===== src/rtl/mem_arbiter_pkg.sv =====
// Shared types and default widths for the memory arbiter.
package mem_arbiter_pkg;

  localparam int unsigned DEF_ADDR_W  = 32;
  localparam int unsigned DEF_DATA_W  = 32;
  localparam int unsigned DEF_MEM_LAT = 1;

  typedef enum logic [1:0] {
    IDLE  = 2'd0,
    ISSUE = 2'd1,
    WAIT  = 2'd2,
    RESP  = 2'd3
  } state_e;

  typedef enum logic {
    OWN_IF = 1'b0,
    OWN_DM = 1'b1
  } owner_e;

  // Request-vector bit for a requester: bit 0 fetch, bit 1 data.
  function automatic logic [1:0] owner_onehot(input owner_e o);
    return (o == OWN_DM) ? 2'b10 : 2'b01;
  endfunction

endpackage


===== src/rtl/mem_arbiter_pick.sv =====
// Two-requester picker; fixed data-over-fetch, or round-robin when ARB_RR_EN is defined.
module arb_pick
  import mem_arbiter_pkg::*;
(
  input  logic [1:0] req,
  input  owner_e     last_win,
  output logic [1:0] gnt_c,
  output owner_e     win_c
);

`ifdef ARB_RR_EN
  // On a tie the port that did not win last time goes first.
  always_comb begin
    win_c = OWN_IF;
    if (req == 2'b11) begin
      win_c = (last_win == OWN_IF) ? OWN_DM : OWN_IF;
    end else if (req[1]) begin
      win_c = OWN_DM;
    end
  end
`else
  logic unused_last_win;
  assign unused_last_win = last_win;

  always_comb begin
    win_c = req[1] ? OWN_DM : OWN_IF;
  end
`endif

  assign gnt_c = (req == 2'b00) ? 2'b00 : owner_onehot(win_c);

endmodule


===== src/rtl/mem_arbiter.sv =====
// Single-port memory arbiter/sequencer sharing one synchronous memory between fetch and data ports.
// Build option: ARB_RR_EN selects round-robin arbitration instead of fixed data-over-fetch.
module mem_arbiter
  import mem_arbiter_pkg::*;
#(
  parameter int unsigned ADDR_W  = DEF_ADDR_W,
  parameter int unsigned DATA_W  = DEF_DATA_W,
  parameter int unsigned MEM_LAT = DEF_MEM_LAT
) (
  input  logic              clk,
  input  logic              rst,
  input  logic              if_req,
  input  logic [ADDR_W-1:0] if_addr,
  output logic              if_gnt,
  output logic [DATA_W-1:0] if_rdata,
  output logic              if_valid,
  output logic              if_stall,
  input  logic              dm_req,
  input  logic              dm_we,
  input  logic [ADDR_W-1:0] dm_addr,
  input  logic [DATA_W-1:0] dm_wdata,
  output logic              dm_gnt,
  output logic [DATA_W-1:0] dm_rdata,
  output logic              dm_valid,
  output logic              mem_en,
  output logic              mem_we,
  output logic [ADDR_W-1:0] mem_addr,
  output logic [DATA_W-1:0] mem_wdata,
  input  logic [DATA_W-1:0] mem_rdata,
  output logic              busy
);

  localparam int unsigned CNT_W = (MEM_LAT < 1) ? 1 : $clog2(MEM_LAT + 1);

  if (MEM_LAT < 1) begin : g_lat_check
    $error("mem_arbiter: MEM_LAT must be at least 1");
  end

  state_e             state, state_nxt;
  owner_e             owner, owner_nxt;
  owner_e             last_win, pick_win;
  logic [CNT_W-1:0]   cnt, cnt_nxt;
  logic [1:0]         req_m, pick_gnt;
  logic               arb_take;
  logic               if_gnt_nxt, dm_gnt_nxt, if_valid_nxt, dm_valid_nxt;
  logic               mem_en_nxt, mem_we_nxt, busy_nxt;
  logic [ADDR_W-1:0]  mem_addr_nxt;
  logic [DATA_W-1:0]  mem_wdata_nxt, if_rdata_nxt, dm_rdata_nxt;

  // The owner keeps req high through its RESP cycle, so it is masked there.
  always_comb begin
    req_m = {dm_req, if_req};
    if (state == RESP) begin
      req_m = req_m & ~owner_onehot(owner);
    end
  end

  arb_pick u_pick (
    .req      (req_m),
    .last_win (last_win),
    .gnt_c    (pick_gnt),
    .win_c    (pick_win)
  );

  assign arb_take = ((state == IDLE) || (state == RESP)) && (pick_gnt != 2'b00);
  assign if_stall = if_req & ~if_valid;

`ifdef ARB_RR_EN
  always_ff @(posedge clk) begin
    if (!rst) begin
      last_win <= OWN_IF;
    end else if (arb_take) begin
      last_win <= pick_win;
    end
  end
`else
  assign last_win = OWN_IF;
`endif

  // Next state and next registered outputs.
  always_comb begin
    state_nxt     = state;
    owner_nxt     = owner;
    cnt_nxt       = cnt;
    if_gnt_nxt    = 1'b0;
    dm_gnt_nxt    = 1'b0;
    if_valid_nxt  = 1'b0;
    dm_valid_nxt  = 1'b0;
    mem_en_nxt    = 1'b0;
    mem_we_nxt    = 1'b0;
    mem_addr_nxt  = mem_addr;
    mem_wdata_nxt = mem_wdata;
    if_rdata_nxt  = if_rdata;
    dm_rdata_nxt  = dm_rdata;

    case (state)
      IDLE, RESP: begin
        if (arb_take) begin
          state_nxt  = ISSUE;
          owner_nxt  = pick_win;
          mem_en_nxt = 1'b1;
          if (pick_win == OWN_DM) begin
            dm_gnt_nxt    = 1'b1;
            mem_we_nxt    = dm_we;
            mem_addr_nxt  = dm_addr;
            mem_wdata_nxt = dm_wdata;
          end else begin
            if_gnt_nxt   = 1'b1;
            mem_addr_nxt = if_addr;
          end
        end else begin
          state_nxt = IDLE;
        end
      end
      ISSUE: begin
        if (mem_we) begin
          state_nxt    = RESP;
          dm_valid_nxt = 1'b1;
        end else begin
          state_nxt = WAIT;
          cnt_nxt   = CNT_W'(MEM_LAT - 1);
        end
      end
      WAIT: begin
        if (cnt == '0) begin
          state_nxt = RESP;
          if (owner == OWN_DM) begin
            dm_rdata_nxt = mem_rdata;
            dm_valid_nxt = 1'b1;
          end else begin
            if_rdata_nxt = mem_rdata;
            if_valid_nxt = 1'b1;
          end
        end else begin
          cnt_nxt = cnt - CNT_W'(1);
        end
      end
      default: state_nxt = IDLE;
    endcase

    busy_nxt = (state_nxt != IDLE);
  end

  always_ff @(posedge clk) begin
    if (!rst) begin
      state     <= IDLE;
      owner     <= OWN_IF;
      cnt       <= '0;
      if_gnt    <= 1'b0;
      dm_gnt    <= 1'b0;
      if_valid  <= 1'b0;
      dm_valid  <= 1'b0;
      mem_en    <= 1'b0;
      mem_we    <= 1'b0;
      mem_addr  <= '0;
      mem_wdata <= '0;
      if_rdata  <= '0;
      dm_rdata  <= '0;
      busy      <= 1'b0;
    end else begin
      state     <= state_nxt;
      owner     <= owner_nxt;
      cnt       <= cnt_nxt;
      if_gnt    <= if_gnt_nxt;
      dm_gnt    <= dm_gnt_nxt;
      if_valid  <= if_valid_nxt;
      dm_valid  <= dm_valid_nxt;
      mem_en    <= mem_en_nxt;
      mem_we    <= mem_we_nxt;
      mem_addr  <= mem_addr_nxt;
      mem_wdata <= mem_wdata_nxt;
      if_rdata  <= if_rdata_nxt;
      dm_rdata  <= dm_rdata_nxt;
      busy      <= busy_nxt;
    end
  end

endmodule


===== config.mk =====
export PLATFORM = ihp-sg13g2
export DESIGN_NAME = mem_arbiter
export DESIGN_NICKNAME = d
export VERILOG_FILES = /design/src/rtl/mem_arbiter_pkg.sv /design/src/rtl/mem_arbiter_pick.sv /design/src/rtl/mem_arbiter.sv
export SDC_FILE = /design/constraint.sdc
export NUM_CORES = 1
export LEC_CHECK = 0
export BUFFER_PORTS_ARGS = -buffer_cell sg13g2_buf_2
export CORE_ASPECT_RATIO = 0.8
export CORE_MARGIN = 20
export CORE_UTILIZATION = 52
export CTS_BUF_LIST = sg13g2_buf_2
export DETAILED_ROUTE_END_ITERATION = 8
export GPL_TIMING_DRIVEN = 0
export PLACE_DENSITY = 0.84
export SYNTH_ARGS = -nofsm -noshare
export SYNTH_HDL_FRONTEND = slang
export SYNTH_HIERARCHICAL = 1
export SYNTH_SLANG_ARGS = --single-unit
export TNS_END_PERCENT = 10

===== constraint.sdc =====
create_clock -name clk -period 1.54 [get_ports clk]
set_input_delay 0.231 -clock clk [delete_from_list [all_inputs] [get_ports clk]]
set_output_delay 0.231 -clock clk [all_outputs]
set_load 0.01 [all_outputs]

===== ihp-sg13g2_excerpts/config.mk =====
# From ihp-sg13g2/config.mk (excerpt)
# A value set with ?= is a default, which the design's own settings replace.
export DONT_USE_CELLS += \
sg13g2_lgcp_1 \
sg13g2_sighold \
sg13g2_slgcp_1 \
sg13g2_dfrbp_2
export MIN_ROUTING_LAYER    ?= Metal2
export MAX_ROUTING_LAYER    ?= Metal5

===== ihp-sg13g2_excerpts/tech.lef =====
# From ihp-sg13g2/lef/sg13g2_tech.lef (excerpt)
LAYER Metal1
  TYPE ROUTING ;
  DIRECTION HORIZONTAL ;
  PITCH 0.42 ;
  WIDTH 0.16 ;
END Metal1
LAYER Metal2
  TYPE ROUTING ;
  DIRECTION VERTICAL ;
  PITCH 0.48 ;
  WIDTH 0.20 ;
END Metal2
LAYER Metal3
  TYPE ROUTING ;
  DIRECTION HORIZONTAL ;
  PITCH 0.42 ;
  WIDTH 0.20 ;
END Metal3
LAYER Metal4
  TYPE ROUTING ;
  DIRECTION VERTICAL ;
  PITCH 0.48 ;
  WIDTH 0.20 ;
END Metal4
LAYER Metal5
  TYPE ROUTING ;
  DIRECTION HORIZONTAL ;
  PITCH 0.42 ;
  WIDTH 0.20 ;
END Metal5
# From ihp-sg13g2/lef/sg13g2_stdcell.lef (excerpt)
SITE CoreSite
  CLASS CORE ;
  SIZE 0.48 BY 3.78 ;
END CoreSite

===== ihp-sg13g2_excerpts/setRC.tcl =====
# From ihp-sg13g2/setRC.tcl (excerpt)
# kohm/um and pF/um, for estimates until the routed wires are extracted.
set_layer_rc -layer Metal2 -resistance 2.53519E-03 -capacitance 1.69121E-04
set_layer_rc -layer Metal3 -resistance 1.54329E-03 -capacitance 1.82832E-04
set_layer_rc -layer Metal4 -resistance 6.31424E-04 -capacitance 1.66454E-04
set_layer_rc -layer Metal5 -resistance 6.84051E-04 -capacitance 8.57431E-05
set_wire_rc -signal -resistance 2.07259E-03 -capacitance 1.73072E-04
set_wire_rc -clock -resistance 2.48603E-03 -capacitance 1.44812E-04

===== ihp-sg13g2_excerpts/cells.lib =====
/* Excerpt of the cell library that the flow read, with its values unchanged. It holds, for a
   selection of cell families, the type with the most total area after synthesis of the first run.
   It also covers part of the worst setup path after synthesis of the first run. Some of that path's
   arcs have their delay table, with only the index points near the path's slews and loads. Where
   several tables fit an arc's edges, the slowest sets its delay; tables that set no delay on this
   path are left out. Everything else is left out. */
/* ihp-sg13g2/lib/sg13g2_stdcell_typ_1p20V_25C.lib */
library (sg13g2_stdcell_typ_1p20V_25C) {
  delay_model : table_lookup;
  capacitive_load_unit (1,pf);
  leakage_power_unit : "1pW";
  time_unit : "1ns";
  voltage_unit : "1V";
  nom_temperature : 25;
  nom_voltage : 1.2;
  operating_conditions (sg13g2_stdcell_typ_1p20V_25C) {
    process : 1;
    temperature : 25;
    voltage : 1.2;
  }
  lu_table_template (TIMING_DELAY_7x7ds1) {
    variable_1 : input_net_transition;
    variable_2 : total_output_net_capacitance;
  }
  cell (sg13g2_a21oi_1) {
    area : 9.072;
    cell_leakage_power : 114.477;
    pin (Y) {
      direction : "output";
      function : "!((A1*A2)+B1)";
      max_capacitance : 0.3;
    }
    pin (A1) {
      direction : "input";
      capacitance : 0.00301392;
    }
    pin (A2) {
      direction : "input";
      capacitance : 0.00304949;
    }
    pin (B1) {
      direction : "input";
      capacitance : 0.00287829;
    }
  }
  cell (sg13g2_and2_1) {
    area : 9.072;
    cell_leakage_power : 137.61;
    pin (X) {
      direction : "output";
      function : "(A*B)";
      max_capacitance : 0.3;
      timing () {
        related_pin : "B";
        timing_sense : positive_unate;
        timing_type : combinational;
        cell_fall (TIMING_DELAY_7x7ds1) {
          index_1 ("0.0186, 0.0966");
          index_2 ("0.001, 0.0234");
          values ( \
            "0.0614448, 0.117965", \
            "0.0973659, 0.155017" \
          );
        }
      }
    }
    pin (A) {
      direction : "input";
      capacitance : 0.00254256;
    }
    pin (B) {
      direction : "input";
      capacitance : 0.00253612;
    }
  }
  cell (sg13g2_buf_2) {
    area : 9.072;
    pin (X) {
      direction : "output";
      function : "A";
      max_capacitance : 0.6;
      timing () {
        related_pin : "A";
        timing_sense : positive_unate;
        timing_type : combinational;
        cell_rise (TIMING_DELAY_7x7ds1) {
          index_1 ("0.0186, 0.0966");
          index_2 ("0.001, 0.0468");
          values ( \
            "0.0560683, 0.126202", \
            "0.0935084, 0.164723" \
          );
        }
      }
    }
    pin (A) {
      direction : "input";
      capacitance : 0.00261926;
    }
  }
  cell (sg13g2_dfrbpq_1) {
    area : 48.9888;
    cell_leakage_power : 510.516;
    pin (Q) {
      direction : "output";
      function : "IQ";
      max_capacitance : 0.3;
      timing () {
        related_pin : "CLK";
        timing_sense : non_unate;
        timing_type : rising_edge;
        cell_rise (TIMING_DELAY_7x7ds1) {
          index_1 ("0.0186, 0.0966");
          index_2 ("0.001, 0.0234");
          values ( \
            "0.156312, 0.221556", \
            "0.193883, 0.259702" \
          );
        }
      }
    }
    pin (CLK) {
      direction : "input";
      capacitance : 0.00276968;
    }
    pin (D) {
      direction : "input";
      capacitance : 0.00141962;
    }
    pin (RESET_B) {
      direction : "input";
      capacitance : 0.00508666;
    }
    ff (IQ,IQN) {
      clear : "RESET_B'";
      clocked_on : "CLK";
      next_state : "D";
    }
  }
  cell (sg13g2_mux2_1) {
    area : 18.144;
    cell_leakage_power : 246.339;
    pin (X) {
      direction : "output";
      function : "(!S*A0)+(S*A1)";
      max_capacitance : 0.3;
      timing () {
        related_pin : "S";
        timing_sense : negative_unate;
        timing_type : combinational;
        when : "(A0 * !A1)";
        cell_fall (TIMING_DELAY_7x7ds1) {
          index_1 ("0.0186, 0.0966, 0.174");
          index_2 ("0.001, 0.0234, 0.039");
          values ( \
            "0.138607, 0.204684, 0.240811", \
            "0.171992, 0.237997, 0.274246", \
            "0.193266, 0.259153, 0.295551" \
          );
        }
      }
    }
    pin (A0) {
      direction : "input";
      capacitance : 0.00278055;
    }
    pin (A1) {
      direction : "input";
      capacitance : 0.00288461;
    }
    pin (S) {
      direction : "input";
      capacitance : 0.00505031;
    }
  }
  cell (sg13g2_nand3_1) {
    area : 9.072;
    cell_leakage_power : 87.1848;
    pin (Y) {
      direction : "output";
      function : "!(A*B*C)";
      max_capacitance : 0.3;
      timing () {
        related_pin : "A";
        timing_sense : negative_unate;
        timing_type : combinational;
        cell_fall (TIMING_DELAY_7x7ds1) {
          index_1 ("0.0966, 0.174, 0.3294");
          index_2 ("0.001, 0.0234");
          values ( \
            "0.0694206, 0.217081", \
            "0.0856332, 0.252329", \
            "0.108146, 0.311207" \
          );
        }
      }
    }
    pin (A) {
      direction : "input";
      capacitance : 0.00287977;
    }
    pin (B) {
      direction : "input";
      capacitance : 0.00300949;
    }
    pin (C) {
      direction : "input";
      capacitance : 0.00297917;
    }
  }
  cell (sg13g2_nor2b_2) {
    area : 12.7008;
    pin (Y) {
      direction : "output";
      function : "!(A+!B_N)";
      max_capacitance : 0.6;
      timing () {
        related_pin : "A";
        timing_sense : negative_unate;
        timing_type : combinational;
        cell_rise (TIMING_DELAY_7x7ds1) {
          index_1 ("0.0186, 0.0966");
          index_2 ("0.001, 0.0468");
          values ( \
            "0.0307219, 0.166918", \
            "0.0513053, 0.202243" \
          );
        }
      }
    }
    pin (A) {
      direction : "input";
      capacitance : 0.00567165;
    }
    pin (B_N) {
      direction : "input";
      capacitance : 0.00268047;
    }
  }
}

# The excerpt's cells in the synthesized netlist of the first run
synth_cell_usage:
  columns: ["cell", "n", "total_area_um2"]
  rows:
  - ["dfrbpq_1", 138, 6760.5]
  - ["mux2_1", 64, 1161.2]
  - ["a21oi_1", 68, 616.9]
  - ["and2_1", 67, 607.8]
  - ["nand3_1", 65, 589.7]
  - ["buf_2", 24, 217.7]
  - ["nor2b_2", 1, 12.7]
  - ["other types (20)", 233, 2240.8]
  - ["all cells", 660, 12207.3]

# Slew, load and delay along the worst setup path after synthesis of the first run
# OpenSTA, ideal clock, no wires.
synth_launch:
  kind: "register -> register"
  launch_clock_arrival_ns: 0.0000
synth_path_arcs:
  columns: ["cell", "pins", "edge_in_out", "input_slew_ns", "fanout", "load_pF", "cell_delay_ns", "t_out_ns"]
  rows:
  - ["dfrbpq_1", "CLK -> Q", "rise -> rise", 0.0000, 1, 0.0027, 0.1522, 0.1522]
  - ["buf_2", "A -> X", "rise -> rise", 0.0235, 7, 0.0179, 0.0843, 0.2365]
  - ["buf_1", "A -> X", "rise -> rise", 0.0479, 10, 0.0310, 0.1492, 0.3856]
  - ["nand3_1", "A -> Y", "rise -> fall", 0.1342, 1, 0.0025, 0.0877, 0.4733]
  - ["and2_1", "B -> X", "fall -> fall", 0.0657, 3, 0.0100, 0.1061, 0.5794]
  - ["nor2b_2", "A -> Y", "fall -> rise", 0.0423, 2, 0.0055, 0.0507, 0.6301]
  - ["or2_1", "A -> X", "rise -> rise", 0.0449, 1, 0.0027, 0.0738, 0.7039]
  - ["buf_2", "A -> X", "rise -> rise", 0.0230, 9, 0.0241, 0.0936, 0.7975]
  - ["and3_1", "B -> X", "rise -> rise", 0.0600, 1, 0.0087, 0.1415, 0.9390]
  - ["buf_8", "A -> X", "rise -> rise", 0.0544, 8, 0.0516, 0.0932, 1.0322]
  - ["buf_8", "A -> X", "rise -> rise", 0.0402, 10, 0.0510, 0.0860, 1.1181]
  - ["mux2_1", "S -> X", "rise -> fall", 0.0394, 1, 0.0014, 0.1488, 1.2669]
synth_path_end:
  arrival_ns: 1.2669
  required_time_ns: 1.4184
  path_slack_ns: 0.1514

==> results of run 1 <==
-- per-stage QoR --
step,cell area (sq um),util [%]
2_1_floorplan,13200,-
3_3_place_gp,15600,69.1
3_5_place_dp,16100,71.0
4_1_cts,17200,76.3
5_1_grt,17500,77.3
6_report,17500,77.3
-- critical path, cell delays in order, from the launching register on --
cell and delay, ns:
dfrbpq_1 0.22, buf_8 0.09, buf_8 0.08, nand3_1 0.07, and2_2 0.11, nor2b_2 0.05
or2_1 0.10, buf_8 0.09, and3_1 0.13, buf_8 0.09, buf_8 0.08, buf_16 0.07
mux2_1 0.16
-- what timing repair did --
item	in CTS	in global routing
gates resized for setup	27	14
hold endpoints to repair	61	7
pin swaps	2	4
setup buffers	2	4
setup endpoints to repair	69	55
hold buffers	33	7
-- layout by cell type (no fill, tap or decap), types with 64 or more instances in the layout --
| cell | count |
|---|---|
| buf_2 | 339 |
| nand2_1 | 67 |
| and2_1 | 66 |
| a21oi_1 | 68 |
| tiehi | 138 |
| o21ai_1 | 65 |
| buf_1 | 83 |
| mux2_1 | 64 |
| nand3_1 | 65 |
| dfrbpq_1 | 138 |
-- registers in the layout, summed over array words and instances, names as in the netlist --
signal / cells
busy: 1
dm_gnt: 1
dm_rdata: 32
dm_valid: 1
if_gnt: 1
if_rdata: 32
if_valid: 1
mem_addr: 32
mem_en: 1
mem_wdata: 32
mem_we: 1
owner: 1
state: 2
-- power by group --
part | switching, mW | total, mW | internal (mW)
logic | 1.42 | 2.82 | 1.40
registers | 0.172 | 5.72 | 5.54
clock network | 0.938 | 1.58 | 0.645
-- per-layer routing --
metal	track usage [%]	share of wire, %	vias up
Metal3	19.7	46	170
Metal2	27.8	52	3005
Metal5	0	0.28	-
Metal1	-	-	3382
Metal4	0.192	2.5	10
-- path summary, 6_finish.rpt --
check | start | to | slack [ns] | cells past startpoint
max | owner | mem_wdata[9] | 0.09 | 12
min | dm_wdata[24] | mem_wdata[24] | 0.07 | 3
max reg2reg | owner | mem_wdata[9] | 0.09 | 12
min reg2reg | mem_addr[14] | mem_addr[14] | 0.30 | 2
-- cell type report --
class	instances	area, sq um	area share (%)
Timing Repair Buffer	374	3750	21.5
Clock buffer	49	445	2.55
Multi-Input combinational cell	445	4580	26.2
Tie cell	138	1000	5.73
Buffer	70	862	4.93
Clock inverter	10	54.4	0.312
Sequential cell	138	6760	38.7
Inverter	3	16.3	0.0935
==> metrics, run 1 <==
status finished with violations; failing checks max-fanout violations; Tot Pwr 10.1 mW; Global Route Usage Sum 11.7%; Tapcells 0; Final Setup Violations 0; Yosys Warn Count 4; Routed Metal2 length 17,700 microns; pwr/cell area 579 nW/um^2; Setup Skew 0.0247 ns; max-fanout violation count 1; grt ovf 0; fin nets 1,352; post-route setup slack 0.0918 ns; wire length on Metal3 15,600 microns; DRC 0; H-tree Lvls 5; number of CTS-inserted buffers 49; initial antenna violation count 0; Slew headroom 91.4%; largest net degree at the start of global routing 17; Peak VDD IR 8.96 mV; ANT nets after route 0; ANT cells 0; Initial Util 54.0%; Crit Path Category flip-flop to flip-flop; DR vias/cell 5.35; Metal4 Wirelength 852 microns; first-pass detailed-route iteration total 5; Die Area 37,400 sq um; Worst-path clk slew 0.05 ns; I/O Buffers 267; Die H 177 microns; kind of path behind the tightest hold check input pin to flip-flop; worst-skew pair later-pin latency 0.43 ns; Syn Inst Count 659; Fillers 955; Die Wd 211 microns; crit path DAT 1.74 ns; RD Place Congestion 0.603; Setup crit start kind flip-flop; RSZ-0062 raised after global routing no; Final Critical Period 1.45 ns; worst-path fanout max 8; FP Rows 35; Place WS -0.552 ns; proportion of layout cells with a drive suffix above 1 30.4%; WL per Instance 27.9 microns; first-iteration detailed-routing DRC count 284; Post-Layout Cell Count 1,227; vias in the first global route 6,898; Worst Setup End Kind flip-flop; CTS Buffer Depth 3; Hold WS 0.0691 ns; clk sinks 138; final WL 34,300 microns; Core ar. 22,600 sq um; Leak 449 nW; max-slew violations 0; fmax 690 MHz; Post-DP HPWL 26,800 microns; Worst-Margin Slew 0.215 ns; CTS root buffer buf_2; Fin Setup TNS 0 ns; MaxCap Viol Count 0; vias post-DR 6,567; mapped cell area 12,200 sq um; Post-Syn Area per Cell 18.5 sq um; IO Count 269; CTS tree built; Fin. Hold Viols 0; final cycle utilization of the critical path 94.0%; first-pass GRT wire length 49,800 microns; placed cells 1,123; Worst Path Required 1.83 ns; synth-to-layout area growth 43.2%
Power figures use the tool's default switching activity.
==> run 2, diff against run 1 <==
Settings changed: CORE_MARGIN 20 to unset.
==> metrics, run 2 (synthesized netlist as in run 1, its figures left out) <==
CTS root buffer buf_2; synth-to-layout area growth 42.9%; first-pass detailed-route iteration total 4; Slew headroom 90.0%; Worst-Margin Slew 0.250 ns; fin nets 1,347; initial antenna violation count 0; DR vias/cell 5.37; Setup Skew 0.0221 ns; CTS Buffer Depth 3; RSZ-0062 raised after global routing yes; Tot Pwr 10.2 mW; Placement Cell Area 16,100 sq um; CTS tree built; crit-path max cell delay 0.19 ns; grt ovf 0; I/O Buffers 267; first-pass GRT wire length 49,600 microns; DRC 0; proportion of layout cells with a drive suffix above 1 30.7%; Die Area 35,500 sq um; first-iteration detailed-routing DRC count 378; CP max-delay cell dfrbpq_1; vias in the first global route 6,909; MaxCap Viol Count 0; Setup crit start kind flip-flop; largest net degree at the start of global routing 17; ANT nets after route 0; Leak 451 nW; Worst Setup End Kind flip-flop; crit path DAT 1.80 ns; Post-Layout Cell Count 1,222; max-fanout violation count 1; max-slew violations 0; number of CTS-inserted buffers 49; Worst-path clk slew 0.06 ns; worst-skew pair later-pin latency 0.43 ns; status finished with violations; Util after Layout 77.1%; final WL 33,900 microns; placed cells 1,123; Worst Path Required 1.82 ns; failing checks max-fanout violations; WL per Instance 27.7 microns; commonest non-fill, non-tap cell in the layout buf_2; final cycle utilization of the critical path 98.6%; Global Route Usage Sum 12.4%; Tapcells 0; Die H 172 microns; H-tree Lvls 5; Final Critical Period 1.52 ns; Finished Cell Area 17,400 sq um; Post-DP HPWL 26,600 microns; clk sinks 138; Peak VDD IR 9.11 mV; commonest cells after routing, fill and taps aside buf_2, dfrbpq_1, tiehi, buf_1, a21oi_1; kind of path behind the tightest hold check input pin to flip-flop; Die Wd 206 microns; critical-path cell list buf_8 > buf_8 > buf_16 > nand3_1 > and2_2 > buf_1 > or2_1 > buf_8 > and3_1 > buf_8 > buf_8 > buf_16 > mux2_1; FP Rows 35; RD Place Congestion 0.589; ANT cells 0; Initial Util 54.0%; pwr/cell area 583 nW/um^2; worst-path fanout max 8; IO Count 269; fmax 659 MHz; Fin. Hold Viols 0; most frequent CP cell buf_8; Core ar. 22,600 sq um; Final Setup Violations 0; Crit Path Category flip-flop to flip-flop; vias post-DR 6,562
-- run 2: changes by cell type in the layout (fill, tap and decap cells not counted) --
cell | previous run | this run
buf_2 | 339 | 343
dlygate4sd3_1 | 40 | 36
buf_1 | 83 | 80
buf_4 | 13 | 10
buf_16 | 5 | 7
buf_8 | 13 | 12
-- run 2: final cells by class --
type / count / area, sq um
fillers: 967 / 5170
flip-flops and latches: 138 / 6760
clock inverters: 10 / 54.4
tie cells: 138 / 1000
plain buffers: 70 / 853
clock buffers: 49 / 445
inverters: 3 / 16.3
multi-input cells: 445 / 4580
repair buffers: 369 / 3730
-- run 2: per-stage QoR --
stage                     setup WS [ns]  TNS (ns)  hold slack, ns
after floorplan                   0.151         0           0.297
after global placement          -0.0970     -2.67           0.282
after detailed placement         -0.577    -25.94           0.285
after CTS                        0.0192         0        0.000715
after global routing            -0.0545    -0.359         0.00471
final                            0.0221         0          0.0563
-- run 2: path summary, 6_finish.rpt --
kind / cells past startpoint / startpoint / slack (ns) / to
setup reg to reg: 13 / owner / 0.02 / mem_wdata[6]
hold / removal: 3 / dm_wdata[20] / 0.06 / mem_wdata[20]
setup / recovery: 13 / owner / 0.02 / mem_wdata[6]
hold reg to reg: 2 / mem_addr[20] / 0.30 / mem_addr[20]
-- run 2: what timing repair did --
| item | 4_1_cts | 5_1_grt |
|---|---|---|
| pin swaps | 2 | 4 |
| endpoints found under the hold margin | 58 | 7 |
| gates resized for setup | 28 | 16 |
| setup buffers | 3 | 2 |
| hold buffers | 31 | 5 |
| endpoints found under the setup margin | 70 | 60 |
-- run 2: metal layers --
metal / track usage [%] / vias to the layer above / wire length [microns]
Metal1: - / 3368 / -
Metal2: 30.1 / 3000 / 17500
Metal3: 20.2 / 187 / 15400
Metal4: 0.345 / 7 / 939
Metal5: 0 / - / 58
-- run 2: where the power goes --
group	total, mW	internal [mW]	switching (mW)
logic	2.89	1.44	1.44
clock network	1.56	0.645	0.920
registers	5.72	5.55	0.177
total	10.2	7.63	2.54
-- run 2: critical path: cells and delay by family, from the launching register on --
family                 cells  cell delay (ns)
buffers and inverters      8             0.64
flip-flops                 1             0.19
multiplexers               1             0.17
AND/OR/NAND/NOR            4             0.39
==> run 3, diff against run 2 <==
Settings changed: BUFFER_PORTS_ARGS -buffer_cell sg13g2_buf_2 to -buffer_cell sg13g2_buf_4.
==> metrics, run 3 (synthesized netlist as in run 1, its figures left out) <==
status finished with violations; failing checks max-fanout violations; commonest cells after routing, fill and taps aside buf_4, tiehi, dfrbpq_1, buf_1, buf_2; Slew headroom 90.3%; Setup Skew 0.0182 ns; wire length on Metal3 16,300 microns; worst-path fanout max 8; max-slew violations 0; RD Place Congestion 0.582; Fin. Hold Viols 0; Setup crit start kind flip-flop; I/O Buffers 267; Fillers 831; Peak VDD IR 18.2 mV; Core ar. 22,600 sq um; FP Rows 35; Worst Path Required 1.82 ns; pwr/cell area 556 nW/um^2; most frequent CP cell buf_8; CTS tree built; initial antenna violation count 0; Routed Metal2 length 18,100 microns; Final Critical Period 1.47 ns; fin nets 1,353; Crit Path Category flip-flop to flip-flop; ANT cells 0; Metal4 Wirelength 777 microns; DR vias/cell 5.43; Die Wd 206 microns; crit path DAT 1.75 ns; DR top layer Metal5; RSZ-0062 raised after global routing no; CP max-delay cell dfrbpq_2; Leak 404 nW; WL per Instance 28.6 microns; Die Area 35,500 sq um; Tapcells 0; first-pass GRT wire length 51,600 microns; Initial Util 54.0%; largest net degree at the start of global routing 17; max-fanout violation count 1; Worst-Margin Slew 0.244 ns; ANT nets after route 0; H-tree Lvls 5; critical-path cell list buf_8 > buf_16 > nand3_1 > and2_2 > buf_1 > or2_1 > buf_8 > and2_2 > buf_8 > buf_16 > buf_2 > o21ai_1; Hold WS 0.0553 ns; Global Route Usage Sum 12.9%; final WL 35,200 microns; Final Setup Violations 0; worst-skew pair later-pin latency 0.42 ns; fmax 682 MHz; Die H 172 microns; Post-DP HPWL 26,800 microns; Placement Cell Area 17,500 sq um; grt ovf 0; CTS root buffer buf_2; Worst Setup End Kind flip-flop; Worst-path clk slew 0.06 ns; commonest non-fill, non-tap cell in the layout buf_4; synth-to-layout area growth 55.3%; DRC 0; IO Count 269; kind of path behind the tightest hold check input pin to flip-flop; CTS Buffer Depth 3; vias in the first global route 6,930; MaxCap Viol Count 0; crit-path max cell delay 0.20 ns; Place WS -0.557 ns; clk sinks 138; Finished Cell Area 19,000 sq um; post-route setup slack 0.0730 ns; number of CTS-inserted buffers 49; proportion of layout cells with a drive suffix above 1 30.5%; first-pass detailed-route iteration total 4; final cycle utilization of the critical path 95.3%; first-iteration detailed-routing DRC count 494; vias post-DR 6,662
## run 3: changes by cell type in the layout (fill, tap and decap cells not counted)
cell	previous run	this run
dfrbpq_1	138	137
buf_8	12	8
dfrbpq_2	0	1
buf_4	10	279
buf_16	7	9
dlygate4sd3_1	36	35
buf_2	343	75
buf_1	80	88
## run 3: critical path: cells and delay by family (launching register included)
family,cells,cell delay [ns]
buffers and inverters,7,0.61
flip-flops,1,0.20
AND/OR/NAND/NOR,4,0.42
AO/OA/AOI/OAI,1,0.11
## run 3: timing repair
action | CTS | global route
gates resized for setup | 29 | 13
pin swaps | 1 | 5
hold endpoints to repair | 59 | 2
hold buffers | 33 | 2
endpoints found under the setup margin | 70 | 62
setup buffers | 3 | 9
## run 3: where the power goes
part           internal (mW)  total, mW  switching [mW]
combinational           1.72       3.18            1.46
clock                  0.646       1.62           0.975
sequential              5.54       5.74           0.196
## run 3: metal layers
| metal | vias to the layer above | global-route usage [%] |
|---|---|---|
| Metal3 | 147 | 21.5 |
| Metal4 | 5 | 0.204 |
| Metal2 | 3123 | 30.9 |
| Metal5 | - | 0 |
| Metal1 | 3387 | - |
## run 3: area by class of cell
cell class	instances	area (sq um)	share of cell area (%)
clock inverters	10	54.4	0.287
plain buffers	70	885	4.67
clock buffers	49	445	2.35
flip-flops and latches	138	6760	35.7
tie cells	138	1000	5.28
multi-input cells	445	4580	24.2
repair buffers	375	5210	27.5
inverters	3	16.3	0.0862
## run 3: final timing paths
kind | startpoint | to | slack, ns | cells past startpoint
worst max-delay path | owner | mem_addr[29] | 0.07 | 12
worst min-delay path | dm_wdata[0] | mem_wdata[0] | 0.06 | 3
worst max register to register | owner | mem_addr[29] | 0.07 | 12
worst min register to register | mem_addr[27] | mem_addr[27] | 0.30 | 2
## run 3: through the flow
step | utilization (%) | total power [mW] | instances | setup TNS (ns)
2_1_floorplan | - | 7.29 | 796 | 0
6_report | 83.8 | 10.5 | 1228 | 0
5_1_grt | 83.8 | 11.0 | 1228 | 0
4_1_cts | 82.7 | 10.4 | 1218 | 0
3_3_place_gp | 75.5 | 8.46 | 1063 | -1.93
3_5_place_dp | 77.5 | 8.69 | 1124 | -26.38
